$ cat config.mk
export PLATFORM = asap7
export DESIGN_NAME = tm1638_frame_ctrl
export DESIGN_NICKNAME = d
export VERILOG_FILES = /design/src/rtl/tm1638_frame_ctrl.sv
export SDC_FILE = /design/constraint.sdc
export NUM_CORES = 1
export LEC_CHECK = 0
export BUFFER_PORTS_ARGS = -buffer_cell BUFx4_ASAP7_75t_R
export CAP_MARGIN = 10
export CORE_MARGIN = 3
export CORE_UTILIZATION = 40
export CORNER = TC
export CTS_CLUSTER_SIZE = 10
export DETAILED_ROUTE_END_ITERATION = 7
export PLACE_DENSITY = 0.72
export SYNTH_ARGS = -nofsm -noshare
export SYNTH_HDL_FRONTEND = slang
export SYNTH_SLANG_ARGS = --single-unit
$ cat constraint.sdc
# times in ps, capacitances in fF
create_clock -name i_Clk -period 610 [get_ports i_Clk]
set_input_delay 122 -clock i_Clk [delete_from_list [all_inputs] [get_ports i_Clk]]
set_output_delay 122 -clock i_Clk [all_outputs]
set_load 1 [all_outputs]
$ cat src/rtl/tm1638_frame_ctrl.sv
// Frame sequencer for the TM1638 SPI engine. It snapshots the display image,
// issues 19 transactions per frame, captures the key-scan word, then waits out a refresh interval.
module tm1638_frame_ctrl #(
  parameter  int REFRESH_CYCLES = 250000,
  localparam int CNT_WIDTH      = $clog2(REFRESH_CYCLES + 1)
) (
  input  logic         i_Clk,
  input  logic         i_Rst_n,
  input  logic [127:0] i_Seg_Data,
  input  logic [2:0]   i_Brightness,
  input  logic         i_Display_On,
  output logic         o_SPI_Data_Ready,
  output logic [17:0]  o_SPI_Data,
  input  logic         i_SPI_Busy,
  input  logic [31:0]  i_SPI_Read_Data,
  output logic [31:0]  o_Keys,
  output logic         o_Keys_Valid,
  output logic         o_Frame_Done
);

  typedef enum logic [2:0] {
    S_FRAME_START,
    S_ISSUE,
    S_ACK,
    S_DONE,
    S_REFRESH
  } state_e;

  localparam logic [4:0]           LAST_IDX = 5'd18;
  localparam logic [CNT_WIDTH-1:0] CNT_LAST = CNT_WIDTH'(REFRESH_CYCLES - 1);

  state_e               state_q, state_d;
  logic [4:0]           idx_q, idx_d;
  logic [CNT_WIDTH-1:0] cnt_q, cnt_d;
  logic [127:0]         snap_seg_q, snap_seg_d;
  logic [2:0]           snap_bri_q, snap_bri_d;
  logic                 snap_on_q, snap_on_d;
  logic                 ready_q, ready_d;
  logic [17:0]          data_q, data_d;
  logic [31:0]          keys_q, keys_d;
  logic                 keys_valid_q, keys_valid_d;
  logic                 frame_done_q, frame_done_d;

  // Word for a transaction index: mode command, 16 data writes, display control, key scan.
  function automatic logic [17:0] table_word(input logic [4:0]   idx,
                                             input logic [127:0] seg,
                                             input logic [2:0]   bri,
                                             input logic         on);
    logic [3:0] k;
    k = 4'(idx - 5'd1);
    if (idx == 5'd0)
      table_word = 18'h00044;
    else if (idx <= 5'd16)
      table_word = {1'b0, 1'b1, seg[{k, 3'b000} +: 8], 8'hC0 | {4'h0, k}};
    else if (idx == 5'd17)
      table_word = {10'h000, on ? (8'h88 | {5'b00000, bri}) : 8'h80};
    else
      table_word = 18'h20042;
  endfunction

  always_comb begin
    // NOTE: every _d gets a default before the case so no path leaves it unassigned (no latches).
    state_d      = state_q;
    idx_d        = idx_q;
    cnt_d        = cnt_q;
    snap_seg_d   = snap_seg_q;
    snap_bri_d   = snap_bri_q;
    snap_on_d    = snap_on_q;
    data_d       = data_q;
    keys_d       = keys_q;
    ready_d      = 1'b0;
    keys_valid_d = 1'b0;
    frame_done_d = 1'b0;

    unique case (state_q)
      S_FRAME_START: begin
        snap_seg_d = i_Seg_Data;
        snap_bri_d = i_Brightness;
        snap_on_d  = i_Display_On;
        idx_d      = 5'd0;
        data_d     = table_word(5'd0, i_Seg_Data, i_Brightness, i_Display_On);
        state_d    = S_ISSUE;
      end
      S_ISSUE: begin
        if (!i_SPI_Busy) begin
          ready_d = 1'b1;
          state_d = S_ACK;
        end
      end
      S_ACK: begin
        if (i_SPI_Busy) state_d = S_DONE;
      end
      S_DONE: begin
        if (!i_SPI_Busy) begin
          if (idx_q == LAST_IDX) begin
            keys_d       = i_SPI_Read_Data;
            keys_valid_d = 1'b1;
            frame_done_d = 1'b1;
            cnt_d        = '0;
            state_d      = S_REFRESH;
          end else begin
            idx_d   = idx_q + 5'd1;
            data_d  = table_word(idx_q + 5'd1, snap_seg_q, snap_bri_q, snap_on_q);
            state_d = S_ISSUE;
          end
        end
      end
      S_REFRESH: begin
        if (cnt_q == CNT_LAST) state_d = S_FRAME_START;
        else                   cnt_d   = cnt_q + CNT_WIDTH'(1);
      end
      default: state_d = S_FRAME_START;
    endcase
  end

  // NOTE: sequential state uses non-blocking assignments so every flop samples pre-edge values.
  always_ff @(posedge i_Clk or negedge i_Rst_n) begin
    if (!i_Rst_n) begin
      state_q      <= S_FRAME_START;
      idx_q        <= '0;
      cnt_q        <= '0;
      snap_seg_q   <= '0;
      snap_bri_q   <= '0;
      snap_on_q    <= 1'b0;
      ready_q      <= 1'b0;
      data_q       <= '0;
      keys_q       <= '0;
      keys_valid_q <= 1'b0;
      frame_done_q <= 1'b0;
    end else begin
      state_q      <= state_d;
      idx_q        <= idx_d;
      cnt_q        <= cnt_d;
      snap_seg_q   <= snap_seg_d;
      snap_bri_q   <= snap_bri_d;
      snap_on_q    <= snap_on_d;
      ready_q      <= ready_d;
      data_q       <= data_d;
      keys_q       <= keys_d;
      keys_valid_q <= keys_valid_d;
      frame_done_q <= frame_done_d;
    end
  end

  assign o_SPI_Data_Ready = ready_q;
  assign o_SPI_Data       = data_q;
  assign o_Keys           = keys_q;
  assign o_Keys_Valid     = keys_valid_q;
  assign o_Frame_Done     = frame_done_q;

endmodule

$ cat asap7_excerpts/config.mk
# Excerpt of asap7/config.mk
# A value set with ?= is a default, which the design's own settings replace.
export DONT_USE_CELLS          = *x1p*_ASAP7* *xp*_ASAP7*
export DONT_USE_CELLS          += SDF* ICG*
export IO_PLACER_H             ?= M4
export IO_PLACER_V             ?= M5
export MIN_ROUTING_LAYER       ?= M2
export MIN_CLK_ROUTING_LAYER   ?= M4
export MAX_ROUTING_LAYER       ?= M7
$ cat asap7_excerpts/tech.lef
# Excerpt of asap7/lef/asap7_tech_1x_201209.lef
LAYER M1
  TYPE ROUTING ;
  DIRECTION VERTICAL ;
  PITCH 0.036 ;
  WIDTH 0.018 ;
END M1
LAYER M2
  TYPE ROUTING ;
  DIRECTION HORIZONTAL ;
  WIDTH 0.018 ;
  PITCH 0.045 0.036 ;
END M2
LAYER M3
  TYPE ROUTING ;
  DIRECTION VERTICAL ;
  PITCH 0.036 ;
  WIDTH 0.018 ;
END M3
LAYER M4
  TYPE ROUTING ;
  DIRECTION HORIZONTAL ;
  PITCH 0.048 ;
  WIDTH 0.024 ;
END M4
LAYER M5
  TYPE ROUTING ;
  DIRECTION VERTICAL ;
  PITCH 0.048 ;
  WIDTH 0.024 ;
END M5
LAYER M6
  TYPE ROUTING ;
  DIRECTION HORIZONTAL ;
  PITCH 0.064 ;
  WIDTH 0.032 ;
END M6
LAYER M7
  TYPE ROUTING ;
  DIRECTION VERTICAL ;
  PITCH 0.064 ;
  WIDTH 0.032 ;
  TYPE ROUTING ;
  DIRECTION VERTICAL ;
END M7
# Excerpt of asap7/lef/asap7sc7p5t_28_R_1x_220121a.lef
SITE asap7sc7p5t
  CLASS CORE ;
  SIZE 0.054 BY 0.270 ;
END asap7sc7p5t
$ cat asap7_excerpts/setRC.tcl
# Excerpt of asap7/setRC.tcl
# kohm/um and fF/um, for estimates until the routed wires are extracted.
set_layer_rc -layer M2 -resistance 4.62311E-02 -capacitance 1.84542E-01
set_layer_rc -layer M3 -resistance 3.63251E-02 -capacitance 1.53955E-01
set_layer_rc -layer M4 -resistance 2.03083E-02 -capacitance 1.89434E-01
set_layer_rc -layer M5 -resistance 1.93005E-02 -capacitance 1.71593E-01
set_layer_rc -layer M6 -resistance 1.18619E-02 -capacitance 1.76146E-01
set_layer_rc -layer M7 -resistance 1.25311E-02 -capacitance 1.47030E-01
set_wire_rc -signal -resistance 3.23151E-02 -capacitance 1.73323E-01
set_wire_rc -clock -resistance 5.13971E-02 -capacitance 1.44549E-01
$ cat asap7_excerpts/cells.lib
/* An excerpt, not the whole library; the values are those that the flow read. Cells: for some kinds
   of gate, the type with the most instances after synthesis (run 1). It also covers part of the
   worst setup path after layout (run 1). Delay tables are given for some arcs of that path, cut to
   the rows and columns near its slews and loads. The other tables are samples, cut to their first
   index points. Units and nominal conditions, the same in each file, are given once. Other cells,
   attributes and tables are omitted. */
/* asap7/lib/NLDM/asap7sc7p5t_AO_RVT_TT_nldm_211120.lib.gz */
library (asap7sc7p5t_AO_RVT_TT_nldm_211120) {
  delay_model : table_lookup;
  capacitive_load_unit (1,ff);
  leakage_power_unit : "1pW";
  time_unit : "1ps";
  voltage_unit : "1V";
  nom_temperature : 25;
  nom_voltage : 0.7;
  operating_conditions (PVT_0P7V_25C) {
    process : 1;
    temperature : 25;
    voltage : 0.7;
  }
  cell (AO21x1_ASAP7_75t_R) {
    area : 0.08748;
    leakage_power () {
      value : 121.333;
    }
    pin (Y) {
      direction : output;
      function : "(A1 * A2) + (B)";
    }
    pin (A1) {
      direction : input;
      capacitance : 0.556025;
      rise_capacitance : 0.556025;
      fall_capacitance : 0.547479;
    }
    pin (A2) {
      direction : input;
      capacitance : 0.57002;
      rise_capacitance : 0.57002;
      fall_capacitance : 0.56961;
    }
    pin (B) {
      direction : input;
      capacitance : 0.570737;
      rise_capacitance : 0.56451;
      fall_capacitance : 0.570737;
    }
  }
}
/* asap7/lib/NLDM/asap7sc7p5t_INVBUF_RVT_TT_nldm_220122.lib.gz */
library (asap7sc7p5t_INVBUF_RVT_TT_nldm_211120) {
  lu_table_template (delay_template_7x7_x1) {
    variable_1 : input_net_transition;
    variable_2 : total_output_net_capacitance;
  }
  cell (BUFx3_ASAP7_75t_R) {
    area : 0.08748;
    pin (Y) {
      direction : output;
      function : "A";
      timing () {
        related_pin : "A";
        timing_sense : positive_unate;
        timing_type : combinational;
        cell_fall (delay_template_7x7_x1) {
          index_1 ("5, 10, 20");
          index_2 ("23.04, 46.08");
          values ( \
            "41.9648, 67.0208", \
            "43.6936, 68.7655", \
            "47.1618, 72.2073" \
          );
        }
      }
    }
    pin (A) {
      direction : input;
      capacitance : 0.62959;
      rise_capacitance : 0.62959;
      fall_capacitance : 0.629566;
    }
  }
  cell (INVx1_ASAP7_75t_R) {
    area : 0.04374;
    leakage_power () {
      value : 51.1588;
    }
    pin (Y) {
      direction : output;
      function : "!A";
    }
    pin (A) {
      direction : input;
      capacitance : 0.619928;
      rise_capacitance : 0.619928;
      fall_capacitance : 0.619647;
    }
  }
}
/* asap7/lib/NLDM/asap7sc7p5t_OA_RVT_TT_nldm_211120.lib.gz */
library (asap7sc7p5t_OA_RVT_TT_nldm_211120) {
  lu_table_template (delay_template_7x7_x1) {
    variable_1 : input_net_transition;
    variable_2 : total_output_net_capacitance;
  }
  cell (OA21x2_ASAP7_75t_R) {
    area : 0.10206;
    pin (Y) {
      direction : output;
      function : "(A1 * B) + (A2 * B)";
      timing () {
        related_pin : "A2";
        timing_sense : positive_unate;
        timing_type : combinational;
        cell_rise (delay_template_7x7_x1) {
          index_1 ("160, 320");
          index_2 ("1.44, 2.88, 5.76");
          values ( \
            "46.9983, 50.9958, 57.5729", \
            "59.203, 63.6629, 70.8794" \
          );
        }
      }
    }
    pin (A1) {
      direction : input;
      capacitance : 0.554684;
      rise_capacitance : 0.547145;
      fall_capacitance : 0.554684;
    }
    pin (A2) {
      direction : input;
      capacitance : 0.584891;
      rise_capacitance : 0.583924;
      fall_capacitance : 0.584891;
    }
    pin (B) {
      direction : input;
      capacitance : 0.572654;
      rise_capacitance : 0.572654;
      fall_capacitance : 0.565111;
    }
  }
}
/* asap7/lib/NLDM/asap7sc7p5t_SEQ_RVT_TT_nldm_220123.lib */
library (asap7sc7p5t_SEQ_RVT_TT_nldm_220123) {
  lu_table_template (delay_template_7x7) {
    variable_1 : input_net_transition;
    variable_2 : total_output_net_capacitance;
  }
  power_lut_template (passive_power_template_7x1) {
    variable_1 : input_transition_time;
  }
  cell (DFFASRHQNx1_ASAP7_75t_R) {
    area : 0.37908;
    leakage_power () {
      value : 288.555;
    }
    pin (QN) {
      direction : output;
      function : "IQN";
      timing () {
        related_pin : "CLK";
        timing_sense : non_unate;
        timing_type : rising_edge;
        cell_fall (delay_template_7x7) {
          index_1 ("10, 20, 40");
          index_2 ("5.76, 11.52, 23.04");
          values ( \
            "82.3745, 103.994, 142.767", \
            "85.7377, 107.359, 146.133", \
            "91.4094, 113.046, 151.79" \
          );
        }
      }
    }
    pin (CLK) {
      direction : input;
      capacitance : 0.462899;
      rise_capacitance : 0.462899;
      fall_capacitance : 0.461096;
      internal_power () {
        when : "(!D * !RESETN * !SETN * !QN)";
        rise_power (passive_power_template_7x1) {
          index_1 ("5, 10, 20");
          values ( \
            "0.267014, 0.264108, 0.259228" \
          );
        }
      }
    }
    pin (D) {
      direction : input;
      capacitance : 0.561679;
      rise_capacitance : 0.561679;
      fall_capacitance : 0.558755;
    }
    pin (RESETN) {
      direction : input;
      capacitance : 0.73979;
      rise_capacitance : 0.73979;
      fall_capacitance : 0.737324;
    }
    pin (SETN) {
      direction : input;
      capacitance : 1.07945;
      rise_capacitance : 1.07724;
      fall_capacitance : 1.07945;
    }
    ff (IQN,IQNN) {
      clear : "!SETN";
      clocked_on : "CLK";
      next_state : "!D";
      preset : "!RESETN";
    }
  }
}
/* asap7/lib/NLDM/asap7sc7p5t_SIMPLE_RVT_TT_nldm_211120.lib.gz */
library (asap7sc7p5t_SIMPLE_RVT_TT_nldm_211120) {
  lu_table_template (delay_template_7x7_x1) {
    variable_1 : input_net_transition;
    variable_2 : total_output_net_capacitance;
  }
  cell (AND5x1_ASAP7_75t_R) {
    area : 0.11664;
    pin (Y) {
      direction : output;
      function : "(A * B * C * D * E)";
      timing () {
        related_pin : "C";
        timing_sense : positive_unate;
        timing_type : combinational;
        cell_fall (delay_template_7x7_x1) {
          index_1 ("80, 160");
          index_2 ("5.76, 11.52");
          values ( \
            "59.9077, 78.6531", \
            "73.72, 92.7645" \
          );
        }
      }
    }
    pin (A) {
      direction : input;
      capacitance : 0.515454;
      rise_capacitance : 0.513543;
      fall_capacitance : 0.515454;
    }
    pin (B) {
      direction : input;
      capacitance : 0.467662;
      rise_capacitance : 0.467662;
      fall_capacitance : 0.45698;
    }
    pin (C) {
      direction : input;
      capacitance : 0.466734;
      rise_capacitance : 0.466734;
      fall_capacitance : 0.454886;
    }
    pin (D) {
      direction : input;
      capacitance : 0.468173;
      rise_capacitance : 0.468173;
      fall_capacitance : 0.455267;
    }
    pin (E) {
      direction : input;
      capacitance : 0.505024;
      rise_capacitance : 0.505024;
      fall_capacitance : 0.491115;
    }
  }
  cell (NAND2x1_ASAP7_75t_R) {
    area : 0.08748;
    pin (Y) {
      direction : output;
      function : "(!A) + (!B)";
      timing () {
        related_pin : "A";
        timing_sense : negative_unate;
        timing_type : combinational;
        cell_rise (delay_template_7x7_x1) {
          index_1 ("80, 160");
          index_2 ("11.52, 23.04, 46.08");
          values ( \
            "81.6269, 126.7, 217.199", \
            "110.823, 157.212, 247.532" \
          );
        }
      }
    }
    pin (A) {
      direction : input;
      capacitance : 0.990183;
      rise_capacitance : 0.990183;
      fall_capacitance : 0.953971;
    }
    pin (B) {
      direction : input;
      capacitance : 0.990331;
      rise_capacitance : 0.988843;
      fall_capacitance : 0.990331;
    }
  }
}
# Yosys cells after proc, flatten, opt, wreduce, memory -nomap -nowiden

Index checks and enable logic that the tools add are counted.

$add $sub $neg: 3
Order comparisons: 1
Eq/ne operators: 14
Shifts and indexed selects: 1
Multiplexer cells: 25
Bitwise operators: 1
Reduce and logical (&&, ||, !) cells: 8

Operator list:

| cell                  | number |
|---|---|
| $mux 18               | 8 |
| $shiftx 128x8->8      | 1 |
| $pmux 18 s2           | 2 |
| $add 18x1->18 const B | 1 |
| $eq 18x18->1 const B  | 1 |
| $mux 3                | 5 |
| $pmux 3 s5            | 1 |
| $ne 2x2->1 const B    | 7 |
| $eq 5x5->1 const B    | 2 |
| $mux 5                | 2 |
| $pmux 5 s2            | 1 |
| $reduce_and 4->1      | 2 |
| $eq 3x2->1 const B    | 2 |
| $reduce_and 3->1      | 2 |
| $add 5x1->5 const B   | 1 |
| $le 5x5->1 const B    | 1 |
| $logic_not 5->1       | 1 |
| $mux 1                | 5 |
| $mux 4                | 1 |
| $reduce_bool 2->1     | 2 |
| $sub 4x1->4 const B   | 1 |
| $eq 3x1->1 const B    | 1 |
| $eq 3x3->1 const B    | 1 |
| $logic_not 3->1       | 1 |
| $not 1->1             | 1 |

Flip-flop bits (word level): 210
Input port bits: 167
Output and inout bits: 53
Word-level logic and storage cells: 63

# Logic depth before layout (Yosys ltp)

Gate-level depths: netlist (run 1).

Depth after elaboration: 8
Depth in mapped cells: 8
Gate-level depth less buffers: 6

# Worst setup path after synthesis (run 1)

Ideal clock, no wire load.

Path type: input-to-reg
Start point: in i_SPI_Busy
End point: reg data_q[11] (netlist: o_SPI_Data[11])
Library setup time: 8.7 ps
Data arrival time: 289.0 ps
Slack: 312.3 ps
Stages on the path: 5
Path buffers: 1
Cell sequence: OR4x1 > OA21x2 > BUFx2 > AO32x1 > AO21x1

Word-level cells in the longest chain between the ends: 2

RTL lines:

| what                              | line | RTL |
|---|---|---|
| from (decl)                       | 14   | `input logic i_SPI_Busy,` |
| $ne 2x2->1 (no source line)       | n/a  |  |
| $reduce_and 3->1 (no source line) | n/a  |  |
| to (signal assigned)              | 138  | `data_q <= data_d;` |
| to (decl)                         | 39   | `logic [17:0] data_q, data_d;` |

No other way between the ends.
A chain may end at the register's enable or synchronous reset.

# Worst setup path in the final report (run 1)

Start point: reg idx_q[0]
End point: reg keys_q[18] (netlist: o_Keys[18])

Word-level cells in the longest chain between the ends: 2

RTL lines:

| what                              | line | RTL |
|---|---|---|
| from (decl)                       | 33   | `logic [4:0] idx_q, idx_d;` |
| from (signal assigned)            | 132  | `idx_q <= idx_d;` |
| $eq 5x5->1                        | 95   | `if (idx_q == LAST_IDX) begin` |
| $reduce_and 3->1 (no source line) | n/a  |  |
| to (signal assigned)              | 139  | `keys_q <= keys_d;` |
| to (decl)                         | 40   | `logic [31:0] keys_q, keys_d;` |

No other way between the ends.

# The excerpt's cells in the synthesized netlist (run 1)

Instances and area:

| cell                          | number | area of all instances (µm²) |
|---|---|---|
| DFFASRHQNx1                   | 208    | 78.849 |
| AO21x1                        | 193    | 16.884 |
| INVx1                         | 133    | 5.817 |
| NAND2x1                       | 65     | 5.686 |
| OA21x2                        | 17     | 1.735 |
| BUFx3                         | 7      | 0.612 |
| AND5x1                        | 6      | 0.700 |
| types not in the excerpt (32) | 455    | 43.215 |
| total                         | 1084   | 153.498 |

# Worst setup path after layout (run 1), arc by arc

With extracted wires. A load is pins plus wire; the timer also models wire resistance, so a delay can differ from the table's value at that load.

Path type: reg-to-reg
Launch clock arrival: 102.3 ps

Arcs:

| cell        | arc       | edge in and out | wire delay to the input (ps) | input slew (ps) | fanout | output load (fF) | cell delay (ps) |
|---|---|---|---|---|---|---|---|
| DFFASRHQNx1 | CLK -> QN | rise -> fall    | 0.0                          | 15.6            | 18     | 11.35            | 104.1 |
| AND5x1      | C -> Y    | fall -> fall    | 0.8                          | 96.3            | 1      | 0.75             | 46.3 |
| BUFx3       | A -> Y    | fall -> fall    | 0.0                          | 10.4            | 40     | 28.73            | 41.5 |
| NAND2x1     | A -> Y    | fall -> rise    | 5.4                          | 80.6            | 33     | 24.17            | 125.6 |
| OA21x2      | A2 -> Y   | rise -> rise    | 13.4                         | 239.5           | 1      | 0.69             | 50.9 |

Data arrival time: 490.6 ps
Data required time: 686.5 ps
Slack: 195.9 ps

==> key figures, run 1 <==
Placement
  • Routability-driven placement congestion ratio: 0.565
  • Detailed-placement wirelength estimate: between 2000 and 3000 um
  • DP Worst Slack: ~210 ps
  • Port Buf Inserts: 217

Clocking
  • H-tree levels: 1
  • Root Buffer: BUFx4
  • Clk sink count: between 200 and 250
  • Cts bufs inserted: 26
  • Postcts setup bufs: 0
  • TritonCTS clock tree: built
  • Skew-Pair Late Insertion Delay: approximately 100 ps
  • Clk slew on worst S/H paths: about 16 ps
  • CTS max path bufs: 3
  • Hold_buf cts: 0
  • Post_cts resized: 0

Timing
  • Final Cycle Share: a little under 70%
  • Final Hold Slack: roughly 46 ps
  • Setup TNS Final: 0 ps
  • Slew margin rel.: 25.1%
  • Fin worst setup slack: 196 ps
  • Layout Skew: roughly 10 ps
  • RSZ-0062 raised after global routing: no
  • Fin. Hold Viols: 0
  • Final setup fails: 0
  • Worst-margin pin slew: about 240 ps
  • Fmax: 2410 MHz
  • Final slew viol count: 0
  • Post-layout min period: between 400 and 500 ps

Setup path
  • Setup slack, reg-to-reg: between 150 and 200 ps
  • RR Endpoint: o_Keys[18]$_DFFE_PN0P_
  • Worst path cell trace: AND5x1 -> BUFx3 -> NAND2x1 -> OA21x2
  • Type of the worst setup path: flip-flop to flip-flop
  • CP Buf/Inv Count: 1
  • Type of destination of the critical path: flip-flop
  • Critical Path Start Type: flip-flop
  • Slowest-stage cell, CP: NAND2x1
  • Worst R2R Path Depth: 4
  • Worst r2r src: idx_q[0]$_DFFE_PN0P_
  • Cell family with most CP delay: simple AND/OR/NAND/NOR gates
  • Worst Path Arrival: a little under 500 ps
  • Worst-path maximum fanout: 40
  • Max incr delay on CP: approximately 130 ps
  • Worst Path Required: 686 ps

Power and ir drop
  • Pwr Density: ~8700 nW/um^2
  • PnR Total Power: between 1.5 and 2 mW
  • Leakage: between 100 and 150 nW
  • Max VDD drop: 3200 uV

Synthesis
  • Area leader, netlist: DFFASRHQNx1
  • Ys flop type: DFFASRHQNx1
  • Synth cell types: 39
  • Seq/Total Area, Yosys: between 50% and 60%
  • Post-synthesis cell count: ~1100
  • Synth top area share: about half
  • Commonest cells post-synth: DFFASRHQNx1 (208), AO21x1 (193), INVx1 (133)
  • Ys async rst share: between 90% and 100%
  • Ys Warns: 1
  • Post-Syn Area: ~150 sq um
  • Synth area leaders: DFFASRHQNx1 (51%), AO21x1 (11%), NOR2x1 (5.2%)
  • Count leader, synth: DFFASRHQNx1
  • Synth Register Bits: around 210
  • Syn_area_per_cell: about 0.14 sq um

Worst hold path
  • Cell count of the worst hold path: 2
  • Hold Crit Endpoint: snap_seg_q[84]$_DFFE_PN0P_
  • HP Class: primary input to flip-flop
  • Hold_sp: i_Seg_Data[84]

Die
  • Initial Util: 41.0%
  • Die height: 25.6 um
  • Die Wd: ~26 um
  • I/O pin count: 220
  • Rows: slightly above 70
  • Core Footprint: roughly 370 sq um
  • Die area: ~650 sq um

Cells and area
  • Fin nets: 1636
  • Antenna diodes: 0
  • Layout area overhead: 24.2%
  • Layout cell share with drive strength beyond 1: a little under a third
  • Register area: a little under 80 sq um
  • Multi-input logic area: 62.8 sq um
  • Fillers: 1897

GRT
  • First-pass GRT wire length: about 5900 um
  • Vias in the first global route: roughly 10000
  • Grt ovf: 0
  • Largest net degree at the start of global routing: roughly 140
  • Gr usage total: under 10%

Run status
  • Status: finished, final reports clean

Detailed routing
  • Detailed-route via count: between 10000 and 15000
  • Detailed Routing Iterations Pass 1: 4
  • Post-DRT Antenna Nets: 0
  • Routed wire per std cell: 2.46 um
  • Final wirelength: around 4000 um
  • Number of DRC markers in iteration 0: around 360
  • Post-DR vias/cell: 6.99
  • DR DRC count: 0

Run
  • Maxcap violations: 0
## cells in the final DEF, fill, tap and decap left out, types with 3 or more instances in the layout
cell type	count
AND2x2	78
AND3x1	43
AND4x1	5
AND5x1	6
AO21x1	193
AO221x1	4
AO32x1	14
BUFx10	3
BUFx2	9
BUFx3	6
BUFx4	219
BUFx8	28
DFFASRHQNx1	208
INVx1	133
NAND2x1	65
NOR2x1	91
OA211x2	59
OA21x2	17
OA22x2	3
OAI21x1	16
OAI22x1	3
OR2x2	9
OR3x1	34
OR4x1	4
TIEHIx1	208
## cells by family after synthesis
logic type | Yosys count | synth area share, %
other | 2 | 0.0570
flip-flops | 208 | 51.4
AO/OA/AOI/OAI | 320 | 21.0
buffers and inverters | 212 | 7.69
AND/OR/NAND/NOR | 341 | 19.8
XOR/XNOR | 1 | 0.104
## through the flow
step | cell area (sq um) | util, % | std cells
floorplan | 163 | - | 1292
global placement | 184 | 49.2 | 1583
detailed placement | 184 | 49.2 | 1583
CTS | 191 | 50.9 | 1625
global route | 191 | 50.9 | 1625
finish | 191 | 50.9 | 1625
## power by group
part           total [mW]  switching (mW)  internal (mW)
Combinational       0.707           0.340          0.368
Clock               0.328           0.143          0.185
Sequential          0.626          0.0871          0.539
Total                1.66           0.569           1.09
## state kept, by name, summed over array words and instances (netlist names)
signal and count:
snap_seg_q 128, o_Keys 32, cnt_q 18, o_SPI_Data 16, idx_q 5, snap_bri_q 3
state_q 3, o_Frame_Done 1, o_SPI_Data_Ready 1, snap_on_q 1
## worst register-to-register path, delay by kind of cell, from the launching register on
kind                   cells  stage delay, ps
AOI/OAI and AO/OA          1              64
buffers and inverters      1              42
DFF                        1             104
and+or+nand+nor            2             178
## metal layers
metal | GRT usage, % | routed length, um | up-vias
M5 | 3.05 | 297 | 0
M1 | - | - | 4168
M2 | 15.7 | 1410 | 6273
M3 | 12.0 | 1640 | 754
M7 | 0 | 0 | -
M4 | 4.33 | 640 | 166
M6 | 0 | 0 | 0
## area by class of cell
type,count,share of cell area [%]
Sequential cell,208,41.4
Multi-Input combinational cell,662,32.9
Timing Repair Buffer,227,12.3
Tie cell,210,4.82
Clock buffer,41,3.18
Inverter,134,3.08
Tap cell,142,2.17
Clock inverter,1,0.184
## worst max-delay path by stage
stage | from | to | slack, ps | depth (start not counted)
2_1_floorplan | i_SPI_Busy | o_SPI_Data[11]$_DFFE_PN0P_ | 312 | 5
3_3_place_gp | idx_q[0]$_DFFE_PN0P_ | o_Keys[18]$_DFFE_PN0P_ | 213 | 4
3_5_place_dp | idx_q[0]$_DFFE_PN0P_ | o_Keys[18]$_DFFE_PN0P_ | 210 | 4
4_1_cts | idx_q[0]$_DFFE_PN0P_ | o_Keys[18]$_DFFE_PN0P_ | 203 | 4
5_1_grt | idx_q[0]$_DFFE_PN0P_ | o_Keys[18]$_DFFE_PN0P_ | 179 | 4
6_report | idx_q[0]$_DFFE_PN0P_ | o_Keys[18]$_DFFE_PN0P_ | 196 | 4
(Power assumes the default switching activity.)
==> run 2, diff against run 1 <==
PLACE_DENSITY = 0.74   (was 0.72)
clock period = 370 ps   (was 610 ps; I/O delays follow)
==> run 2 against run 1 <==
Net effect: the flow now finishes with violations (max-slew violations); die area stayed put; critical path type unchanged; clock skew down 0.81 ps; cell area up 3.9%; power increased by 69%; critical path depth increased by 3; core utilization grew 2.0 points; non-clock buffer count up 86; worst hold slack worse by 43 ps; first-iteration DRC count shrank 9.8%; register-to-register slack worse by 160 ps.
==> key figures, run 2 (same netlist as run 1, synthesis figures left out) <==
Power and ir drop
  • Max VDD drop: 4710 uV (+47%)
  • Leakage: 149 nW (+6.6%)
  • Pwr Density: 14200 nW/um^2 (+63%)
  • PnR Total Power: 2.81 mW (+69%)

GRT
  • Vias in the first global route: 10800 (+6.3%)
  • Largest net degree at the start of global routing: 120 (-12%)
  • Grt ovf: 0 (unchanged)
  • Gr usage total: 7.23% (+0.16 points)
  • First-pass GRT wire length: 6040 um (+2.7%)

Timing
  • Post-layout min period: 332 ps (-81.7 ps)
  • Setup TNS Final: 0 ps (unchanged)
  • Final slew viol count: 47 (+47)
  • Final setup fails: 0 (unchanged)
  • Fin worst setup slack: 37.6 ps (-158 ps)
  • RSZ-0062 raised after global routing: no
  • Fmax: 3010 MHz (+25%)
  • Fin. Hold Viols: 0 (unchanged)
  • Slew margin rel.: -14.0% (-39 points)
  • Worst-margin pin slew: 365 ps (+125 ps)
  • Final Cycle Share: 89.8% (+22 points)
  • Layout Skew: 9.25 ps (-0.810 ps)

Clocking
  • Root Buffer: BUFx4
  • Cts bufs inserted: 27 (+3.8%)
  • TritonCTS clock tree: built
  • CTS max path bufs: 3 (unchanged)
  • Clk slew on worst S/H paths: 15 ps (about the same)
  • Skew-Pair Late Insertion Delay: 103 ps (about the same)
  • Post_cts resized: 0 (unchanged)
  • H-tree levels: 1 (unchanged)
  • Clk sink count: 208 (unchanged)
  • Hold_buf cts: 76 (+76)
  • Postcts setup bufs: 0 (unchanged)

Setup path
  • Worst R2R Path Depth: 7 (+3)
  • CP Buf/Inv Count: 3 (+2)
  • Type of destination of the critical path: flip-flop
  • Worst path cell trace: BUFx10 -> INVx1 -> BUFx3 -> OA211x2 -> OR3x1 -> AO32x1 -> AO21x1
  • Critical Path Start Type: flip-flop
  • Worst Path Arrival: 429 ps (-62 ps)
  • Max incr delay on CP: 64 ps (-62 ps)
  • Type of the worst setup path: flip-flop to flip-flop
  • Cell family with most CP delay: compound AO/OA/AOI/OAI gates
  • Setup slack, reg-to-reg: 38 ps (-158 ps)
  • Worst r2r src: idx_q[0]$_DFFE_PN0P_
  • Worst Path Required: 466 ps (-220 ps)
  • RR Endpoint: o_SPI_Data[13]$_DFFE_PN0P_
  • Worst-path maximum fanout: 78 (+95%)
  • Slowest-stage cell, CP: DFFASRHQNx1

Detailed routing
  • Detailed-route via count: 11700 (+3.4%)
  • Number of DRC markers in iteration 0: 322 (-9.8%)
  • Detailed Routing Iterations Pass 1: 4 (unchanged)
  • Post-DR vias/cell: 6.86 (-1.9%)
  • Final wirelength: 4040 um (+1.2%)
  • Routed wire per std cell: 2.36 um (-4.0%)
  • Post-DRT Antenna Nets: 0 (unchanged)
  • DR DRC count: 0 (unchanged)

Cells and area
  • Layout cell share with drive strength beyond 1: 33.9% (+3.9 points)
  • Register bank with the most flops: snap_seg_q
  • Number of flip-flops in the largest register: 128 (unchanged)
  • Layout area overhead: 29.0%
  • Post-layout util: 52.8% (+2.0 points)
  • Antenna diodes: 0 (unchanged)
  • Multi-input logic area: 62.8 sq um (unchanged)
  • Most frequent cells in the layout: BUFx4 (219), DFFASRHQNx1 (208), TIEHIx1 (208), AO21x1 (193), INVx1 (133)
  • Finished Cell Area: 198 sq um (+3.9%)
  • Fillers: 1783 (-6.0%)
  • Most common cell after layout, fill and taps aside: BUFx4
  • Register area: 78.8 sq um (unchanged)
  • Fin nets: 1723 (+5.3%)

Placement
  • Port Buf Inserts: 217 (unchanged)
  • Detailed-placement wirelength estimate: 3010 um (+0.88%)
  • DP Worst Slack: 49.5 ps (-161 ps)
  • Routability-driven placement congestion ratio: 0.562 (-0.50%)
  • Post-DP Area: 186 sq um (+0.78%)

Die
  • Rows: 71 (unchanged)
  • Die Wd: 25.6 um (unchanged)
  • Core Footprint: 375 sq um (unchanged)
  • Die area: 655 sq um (unchanged)
  • I/O pin count: 220 (unchanged)
  • Die height: 25.6 um (unchanged)
  • Initial Util: 41.0% (unchanged)

Run
  • Maxcap violations: 0 (unchanged)

Worst hold path
  • HP Class: primary input to async pin

Run status
  • Status: finished, violations left
  • Failing checks: max-slew violations
==> run 2: changes by cell type in the layout (fill, tap and decap cells not counted) <==
cell / before / now
BUFx2: 9 / 83
BUFx3: 6 / 10
BUFx10: 3 / 6
BUFx6f: 2 / 5
BUFx8: 28 / 30
BUFx24: 0 / 1
CKINVDCx6p67: 1 / 0
INVx4: 0 / 1
INVx6: 0 / 1
==> run 2: per-layer routing <==
layer / vias to the layer above / routed length, um / global-route usage [%]
M1: 4343 / - / -
M2: 6403 / 1370 / 15.6
M3: 829 / 1700 / 12.8
M4: 169 / 665 / 4.27
M5: 4 / 306 / 3.15
M6: 0 / 0 / 0
M7: - / 0 / 0
==> run 2: power breakdown <==
group	internal (mW)	total (mW)	switching [mW]	leakage (nW)
Clock	0.339	0.577	0.239	9.11
Sequential	0.889	1.03	0.139	33.6
Combinational	0.625	1.20	0.579	106
==> run 2: area by class of cell <==
type / count / area share (%)
multi-input combinational: 662 / 31.7
clock inverter: 2 / 0.103
sequential: 208 / 39.8
timing repair buffer: 313 / 15.4
clock buffer: 42 / 3.34
tap: 142 / 2.09
tie: 210 / 4.64
inverter: 134 / 2.97
==> run 2: metrics by stage <==
| stage | hold WS (ps) | std cells |
|---|---|---|
| floorplan | 52.8 | 1292 |
| detailed placement | 60.3 | 1592 |
| global route | 3.78 | 1713 |
| global placement | 58.3 | 1592 |
| finish | 2.46 | 1713 |
| CTS | 0.217 | 1712 |
==> run 2: tightest hold or removal path: cells and delay by family <==
kind | cells | cell delay (ps)
buf+inv | 3 | 64
==> run 2: how the worst max path moves through the flow <==
stage	from	endpoint	slack [ps]	cells after the start
final	idx_q[0]$_DFFE_PN0P_	o_SPI_Data[13]$_DFFE_PN0P_	38	7
after global placement	idx_q[0]$_DFFE_PN0P_	o_SPI_Data[14]$_DFFE_PN0P_	54	7
after floorplan	state_q[0]$_DFFE_PN0P_	cnt_q[7]$_DFFE_PN0P_	85	7
after global routing	idx_q[0]$_DFFE_PN0P_	o_SPI_Data[13]$_DFFE_PN0P_	29	7
after detailed placement	idx_q[0]$_DFFE_PN0P_	o_SPI_Data[13]$_DFFE_PN0P_	50	7
after CTS	idx_q[0]$_DFFE_PN0P_	o_SPI_Data[13]$_DFFE_PN0P_	46	7
==> run 3, diff against run 2 <==
ABC_AREA = 1   (was default)
SKIP_CTS_REPAIR_TIMING = 1   (was default)
==> run 3 against run 2 <==
Net effect: the run now ends clean; first-iteration DRC count up 13%; combinational power up 17%; sequential power up 15%; sequential share of layout area down 2.8 points; fmax up 3.9%; synthesized cell count up 1.8%; critical path depth unchanged.
==> key figures, run 3 <==
Cells and area
  • Layout area overhead: 32.3%
  • Number of flip-flops in the largest register: 128 (unchanged)
  • Fillers: 1919 (+7.6%)
  • Register bank with the most flops: snap_seg_q
  • Most frequent cells in the layout: BUFx4 (219), DFFASRHQNx1 (208), TIEHIx1 (208), NOR2x1 (191)
  • Finished Cell Area: 213 sq um (+7.6%)
  • Layout cell share with drive strength beyond 1: 32.7% (-1.3 points)
  • Final Non-Filler Cells: 1845 (+7.7%)
  • Fin nets: 1848 (+7.3%)
  • Antenna diodes: 0 (unchanged)
  • Most common cell after layout, fill and taps aside: BUFx4

Placement
  • Placed cell count: 1630 (+2.4%)
  • Port Buf Inserts: 217 (unchanged)
  • Post-DP Area: 194 sq um (+4.5%)
  • Detailed-placement wirelength estimate: 3240 um (+7.7%)
  • Routability-driven placement congestion ratio: 0.570 (+1.4%)

Power and ir drop
  • Pwr Density: 14900 nW/um^2 (+4.7%)
  • Sw power: 1.24 mW (+30%)
  • Leakage: 155 nW (+4.1%)
  • Internal power: 1.92 mW (+3.7%)
  • Sequential power share: 37.3% (+0.7 points)
  • Clock power share: 18.3% (-2.3 points)
  • Sw Share: 39.3% (+5.2 points)
  • Max VDD drop: 6990 uV (+49%)
  • Combinational power share: 44.3% (+1.4 points)

Detailed routing
  • DR DRC count: 0 (unchanged)
  • Top sig layer: M5
  • Wl on M2: 1550 um (+13%)
  • WL M3: 1900 um (+12%)
  • Routed wire per std cell: 2.41 um (+2.1%)
  • Number of DRC markers in iteration 0: 364 (+13%)
  • Detailed-route via count: 12300 (+4.7%)
  • Detailed Routing Iterations Pass 1: 4 (unchanged)
  • Post-DR vias/cell: 6.67 (-2.8%)
  • Final wirelength: 4450 um (+9.9%)
  • M4 wire length: 756 um (+14%)
  • Post-DRT Antenna Nets: 0 (unchanged)

Synthesis
  • Area share of xor/xnor cells in the synthesized design: 0.896% (+0.79 points)
  • Seq/Total Area, Yosys: 48.9% (-2.4 points)
  • Post-synthesis cell count: 1103 (+1.8%)
  • Post-synthesis compound-gate area fraction: 21.6% (+0.65 points)
  • Synth Register Bits: 208 (unchanged)
  • Ys flop type: DFFASRHQNx1
  • Count leader, synth: DFFASRHQNx1
  • Synth top area share: 48.9% (-2.4 points)
  • Ys Warns: 1 (unchanged)
  • Largest family of logic cells by synthesized area: simple AND/OR/NAND/NOR gates
  • Syn_area_per_cell: 0.146 sq um (+3.2%)
  • Commonest cells post-synth: DFFASRHQNx1 (208), NOR2x1 (191), AO21x1 (178)
  • Synth cell types: 33 (-15%)
  • Area leader, netlist: DFFASRHQNx1
  • Post-Syn Area: 161 sq um (+5.0%)
  • Adder-Cell Fraction of Synth Area: 0% (unchanged)
  • Ys async rst share: 100% (unchanged)
  • Simple logic cell fraction of the synthesized area: 22.0% (+2.2 points)
  • Synth area leaders: DFFASRHQNx1 (49%), NOR2x1 (10%), AO21x1 (9.7%)

GRT
  • Largest net degree at the start of global routing: 76 (-37%)
  • First-pass GRT wire length: 6250 um (+3.5%)
  • Gr usage total: 7.32% (+0.088 points)
  • Vias in the first global route: 10600 (-1.7%)
  • Grt ovf: 0 (unchanged)

Setup path
  • Critical Path Start Type: flip-flop
  • Worst-path maximum fanout: 33 (-58%)
  • Critical Path Start: idx_q[0]$_DFFE_PN0P_
  • Worst Path Arrival: 399 ps (-30 ps)
  • Worst R2R Path Depth: 7 (unchanged)
  • Worst r2r src: idx_q[0]$_DFFE_PN0P_
  • Worst Path Required: 449 ps (-17 ps)
  • Setup slack, reg-to-reg: 50 ps (+13 ps)
  • RR Endpoint: o_Keys[14]$_DFFE_PN0P_
  • Type of destination of the critical path: flip-flop
  • Type of the worst setup path: flip-flop to flip-flop

Clocking
  • Root Buffer: BUFx4
  • CTS max path bufs: 3 (unchanged)
  • Clk slew on worst S/H paths: 16 ps (about the same)
  • Clk sink count: 208 (unchanged)
  • Cts bufs inserted: 27 (unchanged)
  • H-tree levels: 1 (unchanged)
  • Skew-Pair Late Insertion Delay: 102 ps (about the same)
  • TritonCTS clock tree: built

Timing
  • Post-layout min period: 320 ps (-12.6 ps)
  • Slew margin rel.: 58.8% (+73 points)
  • Fmax: 3130 MHz (+3.9%)
  • Setup TNS Final: 0 ps (unchanged)
  • Worst-margin pin slew: 132 ps (-233 ps)
  • Layout Skew: 7.54 ps (-1.72 ps)
  • Fin. Hold Viols: 0 (unchanged)
  • Final Cycle Share: 86.4% (-3.4 points)
  • Final setup fails: 0 (unchanged)
  • Final slew viol count: 0 (-100%)
  • RSZ-0062 raised after global routing: no

Die
  • I/O pin count: 220 (unchanged)
  • Core Footprint: 395 sq um (+5.4%)
  • Die height: 26.1 um (+1.9%)
  • Die Wd: 26.1 um (+1.9%)
  • Die area: 680 sq um (+3.8%)
  • Initial Util: 40.8% (-0.16 points)
  • Rows: 73 (+2.8%)

Run
  • Maxcap violations: 0 (unchanged)

Run status
  • Status: finished, final reports clean

Worst hold path
  • HP Class: primary input to async pin
==> run 3: stage by stage <==
step	power, mW	util, %	setup slack (ps)	hold slack [ps]
final	3.17	54.0	50.2	7.81
after global routing	3.29	54.0	38.6	1.77
after CTS	3.14	50.9	53.3	-23.0
after detailed placement	2.56	49.1	58.9	61.3
after global placement	2.54	49.1	64.3	61.1
after floorplan	2.34	-	81.0	52.8
==> run 3: cells by family after synthesis <==
kind of cell,Yosys count
other,2
and+or+nand+nor,384
DFF,208
AOI/OAI and AO/OA,323
xor gates and xnor gates,9
buffers and inverters,177
==> run 3: worst max-delay path, stage by stage, from the launching register on <==
cell and delay [ps]:
DFFASRHQNx1 92, INVx2 24, NOR2x1 13, AND3x2 25
NAND3x2 23, BUFx3 52, AND2x2 36, AO21x1 17
==> run 3: worst max path at each step <==
stage                                  to  slack (ps)  cells past startpoint
3_5_place_dp    o_SPI_Data[0]$_DFFE_PN0P_          59                      9
4_1_cts        o_SPI_Data[11]$_DFFE_PN0P_          53                      9
2_1_floorplan  o_SPI_Data[10]$_DFFE_PN0P_          81                     10
5_1_grt        o_SPI_Data[11]$_DFFE_PN0P_          39                      9
6_report           o_Keys[14]$_DFFE_PN0P_          50                      7
3_3_place_gp    o_SPI_Data[1]$_DFFE_PN0P_          64                      9
==> run 3: cell type report <==
class	count	area [sq um]	share of cell area, %
flip-flops and latches	208	78.8	37.0
repair buffers	415	37.6	17.7
multi-input cells	716	71.7	33.6
clock inverters	2	0.146	0.0684
tie cells	210	9.19	4.31
clock buffers	45	6.69	3.14
inverters	103	4.64	2.18
well taps	146	4.26	2.00
==> run 3: power by group through the flow <==
| stage | logic [mW] | clock network, mW | registers, mW |
|---|---|---|---|
| final | 1.40 | 0.581 | 1.18 |
| after detailed placement | 1.37 | 0 | 1.19 |
| after global placement | 1.35 | 0 | 1.19 |
| after CTS | 1.37 | 0.588 | 1.18 |
| after global routing | 1.48 | 0.613 | 1.20 |
| after floorplan | 1.19 | 0 | 1.14 |
==> run 3: metal layers <==
metal	GRT usage (%)	up-vias
M7	0	-
M6	0	0
M5	2.76	0
M4	6.12	156
M3	12.2	849
M2	15.4	6777
M1	-	4521
